**src/rtl/div_scheduler.sv**
```systemverilog
// Operand scheduler in front of the fixed-point iterative divider; queues (a, b) requests and returns quotients in order.
// Latency: nonzero divisor, result valid 3+2*DATA_WIDTH edges after the push edge; zero divisor, 2 edges after it.
// Backpressure: req_ready drops when the FIFO holds FIFO_DEPTH entries; a result is held in HOLD until res_ready.
//
// Ports:
//   clk, rst            clock (rising edge), asynchronous active-low reset
//   req_valid/req_ready request handshake; req_a/req_b dividend and divisor
//   res_valid/res_ready result handshake; res_q quotient, res_err divisor was zero (or watchdog expired)
//   div_rst/div_a/div_b restart and operands driven to the divider
//   div_complete/div_out/div_zero  divider status and result
//   busy, fifo_count    status: activity flag and number of queued requests
//
// Optional feature: define DIV_SCHED_TIMEOUT_EN to add a RUN-state watchdog that
// ends a division with res_err=1 after 2*DATA_WIDTH+4 cycles without div_complete.

module div_scheduler #(
  parameter int DATA_WIDTH = 16,
  parameter int BIN_POS    = 8,
  parameter int FIFO_DEPTH = 4
) (
  input  logic                          clk,
  input  logic                          rst,
  input  logic                          req_valid,
  output logic                          req_ready,
  input  logic [DATA_WIDTH-1:0]         req_a,
  input  logic [DATA_WIDTH-1:0]         req_b,
  output logic                          res_valid,
  input  logic                          res_ready,
  output logic [DATA_WIDTH-1:0]         res_q,
  output logic                          res_err,
  output logic                          div_rst,
  output logic [DATA_WIDTH-1:0]         div_a,
  output logic [DATA_WIDTH-1:0]         div_b,
  input  logic                          div_complete,
  input  logic [DATA_WIDTH-1:0]         div_out,
  input  logic                          div_zero,
  output logic                          busy,
  output logic [$clog2(FIFO_DEPTH):0]   fifo_count
);

  localparam int PTR_W = $clog2(FIFO_DEPTH);
  localparam int CNT_W = PTR_W + 1;

  // BIN_POS only matters to the divider; it is range-checked here so a bad
  // parent configuration fails at elaboration rather than in silicon.
  if (FIFO_DEPTH < 2 || (FIFO_DEPTH & (FIFO_DEPTH - 1)) != 0 ||
      BIN_POS < 0 || BIN_POS >= DATA_WIDTH) begin : g_bad_cfg
    $error("div_scheduler: unsupported parameter set");
  end

  typedef struct packed {
    logic [DATA_WIDTH-1:0] a;
    logic [DATA_WIDTH-1:0] b;
  } req_t;

  typedef enum logic [2:0] {
    S_IDLE = 3'd0,
    S_LOAD = 3'd1,
    S_RUN  = 3'd2,
    S_ZERO = 3'd3,
    S_HOLD = 3'd4
  } state_t;

  // ---------------------------------------------------------------------------
  // Request FIFO
  // ---------------------------------------------------------------------------
  req_t             r_mem [FIFO_DEPTH];
  logic [PTR_W-1:0] r_wr_ptr;
  logic [PTR_W-1:0] r_rd_ptr;
  logic [CNT_W-1:0] r_count;
  logic             r_req_ready;

  logic             w_push;
  logic             w_pop;
  logic [CNT_W-1:0] w_count_nxt;
  req_t             w_head;

  assign w_push = req_valid && r_req_ready;
  assign w_head = r_mem[r_rd_ptr];

  always_comb begin
    w_count_nxt = r_count;
    case ({w_push, w_pop})
      2'b10:   w_count_nxt = r_count + 1'b1;
      2'b01:   w_count_nxt = r_count - 1'b1;
      default: w_count_nxt = r_count;
    endcase
  end

  always_ff @(posedge clk) begin
    if (w_push) begin
      r_mem[r_wr_ptr] <= '{a: req_a, b: req_b};
    end
  end

  // req_ready is registered from the next count, so it always equals
  // fifo_count < FIFO_DEPTH and never admits a push into a full FIFO.
  always_ff @(posedge clk or negedge rst) begin
    if (!rst) begin
      r_wr_ptr    <= '0;
      r_rd_ptr    <= '0;
      r_count     <= '0;
      r_req_ready <= 1'b1;
    end else begin
      if (w_push) r_wr_ptr <= r_wr_ptr + 1'b1;
      if (w_pop)  r_rd_ptr <= r_rd_ptr + 1'b1;
      r_count     <= w_count_nxt;
      r_req_ready <= (w_count_nxt < CNT_W'(FIFO_DEPTH));
    end
  end

  // ---------------------------------------------------------------------------
  // Control FSM
  // ---------------------------------------------------------------------------
  state_t r_state;
  state_t w_state_nxt;
  logic   w_done;
  logic   w_zero;
  logic   w_timeout;
  logic   w_release;

`ifdef DIV_SCHED_TIMEOUT_EN
  localparam int              WD_W    = $clog2(2 * DATA_WIDTH + 8);
  localparam logic [WD_W-1:0] WD_LAST = WD_W'(2 * DATA_WIDTH + 3);
  logic [WD_W-1:0] r_wdog;

  // Counts RUN cycles; the division is abandoned on the (2*DATA_WIDTH+4)th.
  always_ff @(posedge clk or negedge rst) begin
    if (!rst) begin
      r_wdog <= '0;
    end else if (r_state == S_LOAD) begin
      r_wdog <= '0;
    end else if (r_state == S_RUN) begin
      r_wdog <= r_wdog + 1'b1;
    end
  end
`endif

  always_ff @(posedge clk or negedge rst) begin
    if (!rst) begin
      r_state <= S_IDLE;
    end else begin
      r_state <= w_state_nxt;
    end
  end

  always_comb begin
    w_state_nxt = r_state;
    w_pop       = 1'b0;
    w_done      = 1'b0;
    w_zero      = 1'b0;
    w_timeout   = 1'b0;
    w_release   = 1'b0;
    case (r_state)
      S_IDLE: begin
        if (r_count != '0) begin
          w_pop       = 1'b1;
          // Zero divisors never reach the divider.
          w_state_nxt = (w_head.b == '0) ? S_ZERO : S_LOAD;
        end
      end
      S_LOAD: begin
        w_state_nxt = S_RUN;
      end
      S_RUN: begin
        if (div_complete) begin
          w_done      = 1'b1;
          w_state_nxt = S_HOLD;
        end
`ifdef DIV_SCHED_TIMEOUT_EN
        else if (r_wdog == WD_LAST) begin
          w_timeout   = 1'b1;
          w_state_nxt = S_HOLD;
        end
`endif
      end
      S_ZERO: begin
        w_zero      = 1'b1;
        w_state_nxt = S_HOLD;
      end
      S_HOLD: begin
        if (res_ready) begin
          w_release   = 1'b1;
          w_state_nxt = S_IDLE;
        end
      end
      default: begin
        w_state_nxt = S_IDLE;
      end
    endcase
  end

  // ---------------------------------------------------------------------------
  // Divider interface and result registers
  // ---------------------------------------------------------------------------
  logic [DATA_WIDTH-1:0] r_div_a;
  logic [DATA_WIDTH-1:0] r_div_b;
  logic                  r_div_rst;
  logic                  r_res_vld;
  logic [DATA_WIDTH-1:0] r_res_q;
  logic                  r_res_err;

  always_ff @(posedge clk or negedge rst) begin
    if (!rst) begin
      r_div_a   <= '0;
      r_div_b   <= '0;
      r_div_rst <= 1'b1;
      r_res_vld <= 1'b0;
      r_res_q   <= '0;
      r_res_err <= 1'b0;
    end else begin
      // Divider is released only while in RUN, so it always enters RUN freshly
      // cleared and its sticky complete flag can never be stale.
      r_div_rst <= (w_state_nxt != S_RUN);
      if (w_pop) begin
        r_div_a <= w_head.a;
        r_div_b <= w_head.b;
      end
      if (w_done) begin
        r_res_q   <= div_out;
        r_res_err <= 1'b0;
        r_res_vld <= 1'b1;
      end else if (w_zero || w_timeout) begin
        r_res_q   <= '0;
        r_res_err <= 1'b1;
        r_res_vld <= 1'b1;
      end else if (w_release) begin
        r_res_vld <= 1'b0;
      end
    end
  end

  // div_zero is status only: a zero divisor is filtered in IDLE, so the
  // divider must never report one while it is running.
  a_no_zero_in_run: assert property (@(posedge clk) disable iff (!rst)
    (r_state == S_RUN) |-> !div_zero);

  assign req_ready  = r_req_ready;
  assign res_valid  = r_res_vld;
  assign res_q      = r_res_q;
  assign res_err    = r_res_err;
  assign div_rst    = r_div_rst;
  assign div_a      = r_div_a;
  assign div_b      = r_div_b;
  assign busy       = (r_state != S_IDLE) || (r_count != '0);
  assign fifo_count = r_count;

endmodule

```
**config.mk**
```make
export PLATFORM = asap7
export DESIGN_NAME = div_scheduler
export DESIGN_NICKNAME = d
export VERILOG_FILES = /design/src/rtl/div_scheduler.sv
export SDC_FILE = /design/constraint.sdc
export NUM_CORES = 1
export LEC_CHECK = 0
export BUFFER_PORTS_ARGS = -buffer_cell BUFx4_ASAP7_75t_R
export CAP_MARGIN = 10
export CORE_MARGIN = 2
export CORE_UTILIZATION = 63
export CORNER = WC
export CTS_CLUSTER_DIAMETER = 5
export DETAILED_ROUTE_END_ITERATION = 8
export PLACE_DENSITY_LB_ADDON = 0.12
export SKIP_LAST_GASP = 1
export SLEW_MARGIN = 20
export SYNTH_ARGS = -nofsm -noshare
export SYNTH_HDL_FRONTEND = slang
export SYNTH_SLANG_ARGS = --single-unit
```
**constraint.sdc**
```tcl
# times in ps, capacitances in fF
create_clock -name clk -period 940 [get_ports clk]
set_input_delay 94 -clock clk [delete_from_list [all_inputs] [get_ports clk]]
set_output_delay 94 -clock clk [all_outputs]
set_load 2 [all_outputs]
```
======== Word-level counts from Yosys, hierarchy flattened ========
Memory sizes are Yosys's and may differ from the RTL's.
Cells that the tools add are included.
storage, ports and cells
  bits in registers ....................... 62
  bits in writable memories ............... 128
  output and inout port bits .............. 56
  word-level logic and storage cells ...... 54
  memories ................................ 1
operators by class
  $add $sub $neg .......................... 4
  magnitude comparators ................... 1
  eq/ne operators ......................... 7
  multiplexer cells ....................... 22
  reduce and logical (&&, ||, !) cells .... 8
memory list
  memory  depth  width  rd ports  clocked after memory_dff  write ports  line  source
  r_mem   4      32     1         0                         1            67    req_t r_mem [FIFO_DEPTH];
operator list
  operator                                             count
  2-to-1 mux 16 bit                                    2
  zero test 16 bit                                     1
  case mux 3 bit (5 select lines)                      1
  2-to-1 mux 1 bit                                     14
  2-to-1 mux 3 bit                                     3
  nonzero test 3 bit                                   3
  equality test 3 x 2 -> 1 bit, second input constant  2
  case mux 3 bit (2 select lines)                      1
  adder 2 x 1 -> 2 bit, second input constant          2
  adder 3 x 1 -> 3 bit, second input constant          1
  equality test 3 x 1 -> 1 bit, second input constant  1
  equality test 3 bit, second input constant           1
  zero test 3 bit                                      1
  less-than comparator 3 bit, second input constant    1
  != test 3 x 2 -> 1 bit, second input constant        1
  subtractor 3 x 1 -> 3 bit, second input constant     1
  equality test 2 x 1 -> 1 bit, second input constant  1
  equality test 2 bit, second input constant           1
  2-to-1 mux 2 bit                                     1
  nonzero test 2 bit                                   1
  logical AND 1 bit                                    1
  logical OR 1 bit                                     1

======== Depth between registers and ports, before layout ========
Gate-level depths: netlist of run 1.
  depth after elaboration ................. 6
  depth in mapped cells ................... 7
  depth with buffers taken out ............ 6

======== Worst setup path before layout of run 1 ========
Ideal clock, no wire load.
  kind .................................... register to register
  start ................................... register r_rd_ptr[1]
  end ..................................... register r_state[1]
  library setup time ...................... 34.4 ps
  arrival time ............................ 376.9 ps
  slack ................................... 528.7 ps
  cell stages (with the launch flop) ...... 7
  buffers on the path ..................... 1
  clock period less this slack ............ 411.3 ps
  cell sequence ........................... DFFASRHQNx1 > INVx3 > BUFx4f > AO211x2 > AND4x1 > AND5x1 > AO31x2
on the way
  word-level cells in the longest chain between the ends .. 5
RTL lines
  what                             line  source
  from (decl)                      69    logic [PTR_W-1:0] r_rd_ptr;
  from (signal assigned)           106   if (w_pop) r_rd_ptr <= r_rd_ptr + 1'b1;
  memory read (4 x 32 bit)         -
  zero test 16 bit                 159   w_state_nxt = (w_head.b == '0) ? S_ZERO : S_LOAD;
  2-to-1 mux 2 bit                 159
  2-to-1 mux 3 bit                 156   if (r_count != '0) begin
  case mux 3 bit (5 select lines)  154   case (r_state)
  via w_state_nxt[1]               116   state_t w_state_nxt;
  to (signal assigned)             143   r_state <= w_state_nxt;
  to (decl)                        115   state_t r_state;
The timed path passes the listed nets, and every way through them passes these cells.
A chain may end at the register's enable or synchronous reset.

======== Final worst setup path of run 1 ========
  start ................................... register r_state[0]
  end ..................................... register r_req_ready (netlist: req_ready)
on the way
  word-level cells in the longest chain between the ends .. 5
  elaborated cells on any way between the ends .. 6
RTL lines
  what                                                                 line  source
  zero test 3 bit *                                                    154
  2-to-1 mux 1 bit *                                                   154
  equality test 2 x 1 -> 1 bit or equality test 2 bit (tied branches)  83    case ({w_push, w_pop})
  case mux 3 bit (2 select lines) *                                    83
  less-than comparator 3 bit *                                         108   r_req_ready <= (w_count_nxt < CNT_W'(FIFO_DEPTH));
  to (signal assigned)                                                 108
  to (decl)                                                            71    logic r_req_ready;
Every way passes the cells marked *; elsewhere a longest branch is shown, timed or not.

==> results by group, run 1 <==
Die
  • Core area: approximately 190 um^2
  • Die width: ~18 um
  • IO Pins: 110
  • Die height: approximately 18 um
  • Row cnt: 50
  • Total die area: 318 um^2
  • Starting Density: 64.9%

Timing
  • Setup TNS: 0 ps
  • Tmin final: 621 ps
  • Period utilization: around 66%
  • Fin worst setup slack: 319 ps
  • Fmax: between 1500 and 2000 MHz
  • Max-slew violation count: 0
  • Final Hold Fails: 0
  • Worst Skew: just under 9 ps
  • Final setup fails: 0
  • Slew @ Worst Pin: around 250 ps
  • Max-Slew Margin vs Limit: 23.1%
  • RSZ-0062 raised after global routing: false

Global route
  • Vias in the first global route: between 7000 and 8000
  • Largest net degree at the start of global routing: 86
  • First-pass GRT wire length: about 3600 um
  • GRT Util Overall: approximately 8.5%
  • Total grt overflow: 0

Logic synthesis
  • Most instantiated cells after synthesis: 131 x NOR2x1, 130 x AO21x1, 128 x DFFHQNx1
  • Cell count after synthesis: 848
  • Synth warn: 1
  • Cell variety after synth: 32
  • Post-synthesis average cell area: 0.142 um^2
  • Xor and xnor area share after synthesis: ~1.1%
  • Synth area leader: DFFHQNx1
  • Top FF cell, synth: DFFHQNx1
  • Top-count cell post-synth: NOR2x1
  • Share of the synthesized area in the top cell type: between 30 and 40%
  • Post-synthesis adder-cell area fraction: 0%
  • Seq cells post-synth: 190
  • Simple-Gate Fraction of Synth Area: between 20 and 25%
  • Largest family of logic cells by synthesized area: compound AO/OA/AOI/OAI gates
  • Ranking of synthesized cells by area: DFFHQNx1 31%, DFFASRHQNx1 19%, NOR2x1 9.5%
  • Async S/R FF share, synth: 32.6%
  • Cell area after synthesis: 121 um^2
  • Register area share after synthesis: 50.4%
  • Compound-gate portion of the synthesized area: about a fifth

CTS
  • Post-CTS setup repair buffer count: 0
  • CTS tree: done
  • Hold_buf cts: 0
  • H-tree depth: 4
  • Post_cts resized: 0
  • CTS clk-pin slew, worst paths: around 26 ps
  • Clk root buf: BUFx4
  • Clk sink count: 190
  • TritonCTS buffer count: 17
  • Clock latency at the later pin of the worst-skew pair: about 120 ps
  • Maximum root-to-sink buffer count: 2

Run status
  • Status: complete, no violations

Routing
  • DR vias: about 7700
  • DR iter-0 viols: ~150
  • Final wirelength: ~2300 um
  • Pre-antenna DRT Iters: 4
  • Vias per cell: roughly 7.0
  • WL per Instance: 2.03 um
  • DRC: 0
  • DRT antenna net count: 0

Power and ir drop
  • Sequential Power Share: 39.8%
  • VDD IR-drop max: roughly 2.8 mV
  • Logic pwr share: approximately 45%
  • P_int: 713 uW
  • Total Power: approximately 1100 uW
  • Leak: approximately 1.4 uW
  • Switching Share: between 30% and 40%
  • PwrDens: ~7600 nW/um^2
  • Clk network pwr share: between 15 and 20%
  • Switching power total: approximately 360 uW

Layout
  • Share of cells above drive strength 1: 24.1%
  • Final net count: roughly 1100
  • Multi-input logic area: ~51 um^2
  • FF/Latch Area: 60.8 um^2
  • Synth-to-Final Area Change: 16.9%
  • Final non-filler cell total: approximately 1100
  • # fillers: about 940
  • Antenna diode count: 0

Setup path
  • CP startpoint kind: flop
  • Crit path DAT: between 700 and 800 ps
  • Crit-path max cell delay: roughly 130 ps
  • R2R cell count: 6
  • Worst-path cell chain: AND3x1 > NAND2x2 > INVx3 > NAND2x1 > OA21x2 > XNOR2x1
  • Slowest CP cell: INVx3
  • Reg2Reg Launch Point: r_state[0]
  • Setup CP Type: reg -> reg
  • Crit path max fanout: 37
  • WP depth: 6
  • Cell family with most CP delay: simple AND/OR/NAND/NOR gates
  • Worst path bufs/invs: 1
  • CP Data Required Time: 1026 ps
  • Crit path capture type: flop
  • Reg2reg setup slack: 319 ps
  • R2R Path End: req_ready

Flow run
  • Total of max-cap violations: 0

Worst hold path
  • HP Class: in -> async

Place
  • Dpl ws: between 300 and 400 ps
  • Routability congestion estimate: around 0.55
  • Placed insts: 1072
  • Post-DP HPWL: roughly 1500 um
  • PortBufs: roughly 110
==> stage by stage <==
step | area [um^2] | hold slack (ps) | utilization (%)
2_1_floorplan | 123 | 51.2 | -
3_3_place_gp | 134 | 84.7 | 71.8
3_5_place_dp | 134 | 85.9 | 72.0
4_1_cts | 140 | 5.75 | 75.3
5_1_grt | 141 | 1.39 | 75.8
6_report | 141 | 5.83 | 75.8
==> power groups by stage <==
| stage | Sequential (uW) | Combinational (uW) | Clock [uW] |
|---|---|---|---|
| after floorplan | 427 | 398 | 0 |
| final | 428 | 482 | 165 |
| after detailed placement | 434 | 480 | 0 |
| after CTS | 428 | 482 | 166 |
| after global routing | 434 | 507 | 172 |
| after global placement | 433 | 474 | 0 |
==> layout make-up <==
class                      count  share of cell area, %
clock buffer                  24                   3.74
clock inverter                 8                  0.662
inverter                      86                   2.73
tie                           62                   1.92
tap                          100                   2.07
sequential                   190                   43.1
timing repair buffer         125                   9.28
multi-input combinational    514                   36.4
==> logic make-up (layout without fill, tap and decap cells) <==
| kind of cell | Yosys count | count (layout) |
|---|---|---|
| other cells | 1 | 62 |
| buf+inv | 143 | 243 |
| flops | 190 | 190 |
| xor+xnor | 8 | 8 |
| simple gates | 273 | 273 |
| compound gates | 233 | 233 |
==> layout by cell type, fill, tap and decap left out, types with 6 or more instances in the layout <==
cell	n
AND2x2	29
AND3x1	10
AND4x1	25
AO211x2	12
AO21x1	130
AO221x1	16
AO22x1	16
AOI21x1	23
BUFx10	20
BUFx2	10
BUFx4	109
DFFASRHQNx1	62
DFFHQNx1	128
INVx1	82
INVx3	6
NAND2x1	57
NOR2x1	131
OA211x2	20
OA21x2	13
OR3x1	11
TIEHIx1	62
XNOR2x2	6
==> sequential cells by signal (all words and copies together) (netlist names) <==
name	cells
r_state	3
div_b	16
fifo_count	3
div_a	16
r_rd_ptr	2
res_q	16
req_ready	1
r_mem	128
res_err	1
r_wr_ptr	2
res_valid	1
div_rst	1
==> worst max-delay path by stage <==
stage	from	to	slack [ps]
finish	r_state[0]	req_ready	319
global route	r_state[0]	req_ready	301
CTS	r_state[0]	req_ready	326
detailed placement	r_state[0]	req_ready	333
global placement	r_state[0]	req_ready	338
floorplan	r_rd_ptr[1]	r_state[1]	529
==> per-layer routing <==
layer,up-vias,GRT usage (%),routed length [um]
M2,4160,21.1,900
M6,0,0,0
M1,3045,-,-
M3,468,16.0,1020
M5,0,2.21,69
M7,-,0,0
M4,66,2.44,259
Power figures use the tool's default switching activity.
==> run 2, diff against run 1 <==
Settings changed: ABC_AREA set to 1, CORE_UTILIZATION 63 to 59.
Clock period 940 ps to 620 ps, I/O delays scaled along.
==> run 2 against run 1 <==
  * Largest cell class unchanged
  * Setup slack worse by 160 ps
  * Clock power up 44%
  * Area after synthesis up 2.9%
  * Die area up 7.7%
  * Power up 50%
  * Sequential share of layout area down 1.7 points
  * Utilization down 4.7 points
  * Worst hold slack worse by 1.5 ps
  * Largest power group unchanged
  * Highest routed layer unchanged
==> results by group, run 2 <==
Run status
  • Status: complete, no violations (unchanged)

Setup path
  • CP Data Required Time: 558 ps (was 1026 ps)
  • Reg2reg setup slack: 166 ps (was 319 ps)
  • Slowest CP cell: DFFASRHQNx1 (was INVx3)
  • Crit path DAT: 396 ps (was 708 ps)
  • Worst-path cell chain: NAND3x1 > INVx2 > NAND2x1 > BUFx4 (was AND3x1 > NAND2x2 > INVx3 > NAND2x1 > OA21x2 > XNOR2x1)
  • Setup CP Type: reg -> out (was reg -> reg)
  • Crit-path max cell delay: 126 ps (about the same)
  • Cell family with most CP delay: flip-flops (was simple AND/OR/NAND/NOR gates)
  • Worst path bufs/invs: 2 (was 1)
  • R2R cell count: 5 (was 6)
  • Crit path max fanout: 5 (was 37)
  • CP startpoint kind: flop (unchanged)
  • Crit path capture type: primary output (was flop)
  • WP depth: 4 (was 6)

Timing
  • Setup TNS: 0 ps (unchanged)
  • Final setup fails: 0 (unchanged)
  • Worst Skew: 8.14 ps (was 8.86 ps)
  • Max-slew violation count: 0 (unchanged)
  • Final Hold Fails: 0 (unchanged)
  • Max-Slew Margin vs Limit: 26.7% (was 23.1%)
  • Fin worst setup slack: 162 ps (was 319 ps)
  • Slew @ Worst Pin: 235 ps (was 246 ps)
  • Tmin final: ~460 ps
  • RSZ-0062 raised after global routing: false (unchanged)
  • Period utilization: roughly three quarters
  • Fmax: about 2200 MHz

Die
  • Row cnt: 53 (was 50)
  • Core area: 206 um^2 (was 186 um^2)
  • Total die area: 342 um^2 (was 318 um^2)
  • IO Pins: 110 (unchanged)
  • Die height: 18.5 um (was 17.8 um)
  • Die width: 18.5 um (was 17.8 um)
  • Starting Density: 60.2% (was 64.9%)

Layout
  • FF/Latch Area: 60.8 um^2 (unchanged)
  • Antenna diode count: 0 (unchanged)
  • Share of cells above drive strength 1: 24.2% (was 24.1%)
  • # fillers: 1094 (was 941)
  • Reg with most FFs: r_mem (unchanged)
  • Most frequent cells in the layout: 198 x NOR2x1, 143 x AO21x1, 128 x DFFHQNx1 (was 131 x NOR2x1, 130 x AO21x1, 128 x DFFHQNx1)
  • Synth-to-Final Area Change: 18.3% (was 16.9%)
  • Multi-input logic area: 52.9 um^2 (was 51.4 um^2)
  • Final net count: 1142 (was 1050)
  • Final non-filler cell total: 1207 (was 1109)
  • Final instance area: 147 um^2 (was 141 um^2)
  • Max FFs per register: 128 (unchanged)
  • Most common cell after layout, fill and taps aside: NOR2x1 (unchanged)

Routing
  • WL M2: 923 um (was 900 um)
  • Top sig layer: M5 (unchanged)
  • Pre-antenna DRT Iters: 4 (unchanged)
  • DR vias: 7936 (was 7739)
  • DRT antenna net count: 0 (unchanged)
  • DR iter-0 viols: 137 (was 146)
  • Routed M3 length: 1050 um (was 1020 um)
  • M4 WL: 165 um (was 259 um)
  • Final wirelength: 2220 um (was 2250 um)
  • Vias per cell: 6.57 (was 6.98)
  • WL per Instance: 1.84 um (was 2.03 um)
  • DRC: 0 (unchanged)

Logic synthesis
  • Synth warn: 1 (unchanged)
  • Seq cells post-synth: 190 (unchanged)
  • Cell variety after synth: 36 (was 32)
  • Cell count after synthesis: 887 (was 848)
  • Top-count cell post-synth: NOR2x1 (unchanged)
  • Top FF cell, synth: DFFHQNx1 (unchanged)
  • Share of the synthesized area in the top cell type: 30.1% (was 31.0%)
  • Post-synthesis average cell area: 0.140 um^2 (was 0.142 um^2)
  • Synth area leader: DFFHQNx1 (unchanged)
  • Cell area after synthesis: 124 um^2 (was 121 um^2)
  • Ranking of synthesized cells by area: DFFHQNx1 30%, DFFASRHQNx1 19%, NOR2x1 14% (was DFFHQNx1 31%, DFFASRHQNx1 19%, NOR2x1 9.5%)
  • Async S/R FF share, synth: 32.6% (unchanged)
  • Register area share after synthesis: 49.0% (was 50.4%)
  • Most instantiated cells after synthesis: 198 x NOR2x1, 143 x AO21x1, 128 x DFFHQNx1 (was 131 x NOR2x1, 130 x AO21x1, 128 x DFFHQNx1)

CTS
  • CTS tree: done (unchanged)
  • Post_cts resized: 0 (unchanged)
  • CTS clk-pin slew, worst paths: 26 ps (about the same)
  • H-tree depth: 4 (unchanged)
  • Maximum root-to-sink buffer count: 2 (unchanged)
  • Clock latency at the later pin of the worst-skew pair: 125 ps (was 124 ps)
  • Clk sink count: 190 (unchanged)
  • TritonCTS buffer count: 17 (unchanged)
  • Clk root buf: BUFx4 (unchanged)

Global route
  • GRT Util Overall: 7.92% (was 8.50%)
  • Total grt overflow: 0 (unchanged)
  • Vias in the first global route: 7249 (was 7058)
  • First-pass GRT wire length: 3610 um (was 3570 um)
  • Largest net degree at the start of global routing: 97 (was 86)

Place
  • Placed Area: 136 um^2 (was 134 um^2)
  • Post-DP HPWL: 1400 um (was 1490 um)
  • PortBufs: 108 (unchanged)
  • Dpl ws: 173 ps (was 333 ps)
  • Routability congestion estimate: 0.525 (was 0.548)
  • Placed insts: 1116 (was 1072)

Power and ir drop
  • Leak: 1.53 uW (was 1.44 uW)
  • Clk network pwr share: 14.8% (was 15.3%)
  • Sequential Power Share: 39.5% (was 39.8%)
  • P_int: 1050 uW (was 713 uW)
  • Switching power total: 564 uW (was 360 uW)
  • Logic pwr share: 45.7% (was 44.8%)
  • Switching Share: 35.0% (was 33.5%)
  • Total Power: 1610 uW (was 1080 uW)
  • VDD IR-drop max: 3.56 mV (was 2.81 mV)
  • PwrDens: 11000 nW/um^2 (was 7630 nW/um^2)

Flow run
  • Total of max-cap violations: 0 (unchanged)

Worst hold path
  • HP Class: in -> async (unchanged)
run 2: repair_timing:
item,CTS,global route
hold buffers,50,5
endpoints found under the hold margin,206,5
setup buffers,0,0
run 2: power by group through the flow:
| stage | logic, uW | registers (uW) | clock network [uW] |
|---|---|---|---|
| 4_1_cts | 729 | 638 | 240 |
| 5_1_grt | 780 | 645 | 249 |
| 6_report | 736 | 637 | 238 |
| 2_1_floorplan | 620 | 635 | 0 |
| 3_3_place_gp | 714 | 645 | 0 |
| 3_5_place_dp | 722 | 646 | 0 |
run 2: cell type report:
class | count | area share [%]
Clock buffer | 25 | 3.47
Tie cell | 62 | 1.85
Sequential cell | 190 | 41.4
Timing Repair Buffer | 176 | 11.7
Inverter | 100 | 3.07
Multi-Input combinational cell | 541 | 36.0
Tap cell | 106 | 2.10
Clock inverter | 7 | 0.357
run 2: layer usage:
layer,global-route usage (%),up-vias
M7,0,-
M6,0,0
M5,2.61,0
M4,2.19,80
M3,15.2,355
M2,18.8,4292
M1,-,3209
run 2: logic make-up after synthesis:
group | synth area share (%)
AOI/OAI and AO/OA | 21.9
xor gates and xnor gates | 0.904
buffers and inverters | 8.34
DFF | 49.0
other | 0.0352
and+or+nand+nor | 19.8
run 2: path summary, 6_finish.rpt:
| kind | from | endpoint |
|---|---|---|
| worst max-delay path | fifo_count[2] | busy |
| worst min-delay path | rst | res_q[14] |
| worst max register to register | r_state[2] | div_b[15] |
| worst min register to register | div_b[3] | div_b[3] |
| max in group asynchronous | rst | req_ready |
| min in group clk | div_out[1] | res_q[1] |
run 2: per-stage QoR:
stage	utilization (%)	hold slack, ps
floorplan	-	19.2
global placement	65.9	82.9
detailed placement	65.9	83.7
CTS	70.4	2.05
global route	71.2	0.394
finish	71.2	4.32
run 2: worst reg2reg max path: cells and delay by family (launching register included):
kind | cells | stage delay, ps
buffers and inverters | 1 | 116
DFF | 1 | 125
AOI/OAI and AO/OA | 1 | 40
and+or+nand+nor | 3 | 164
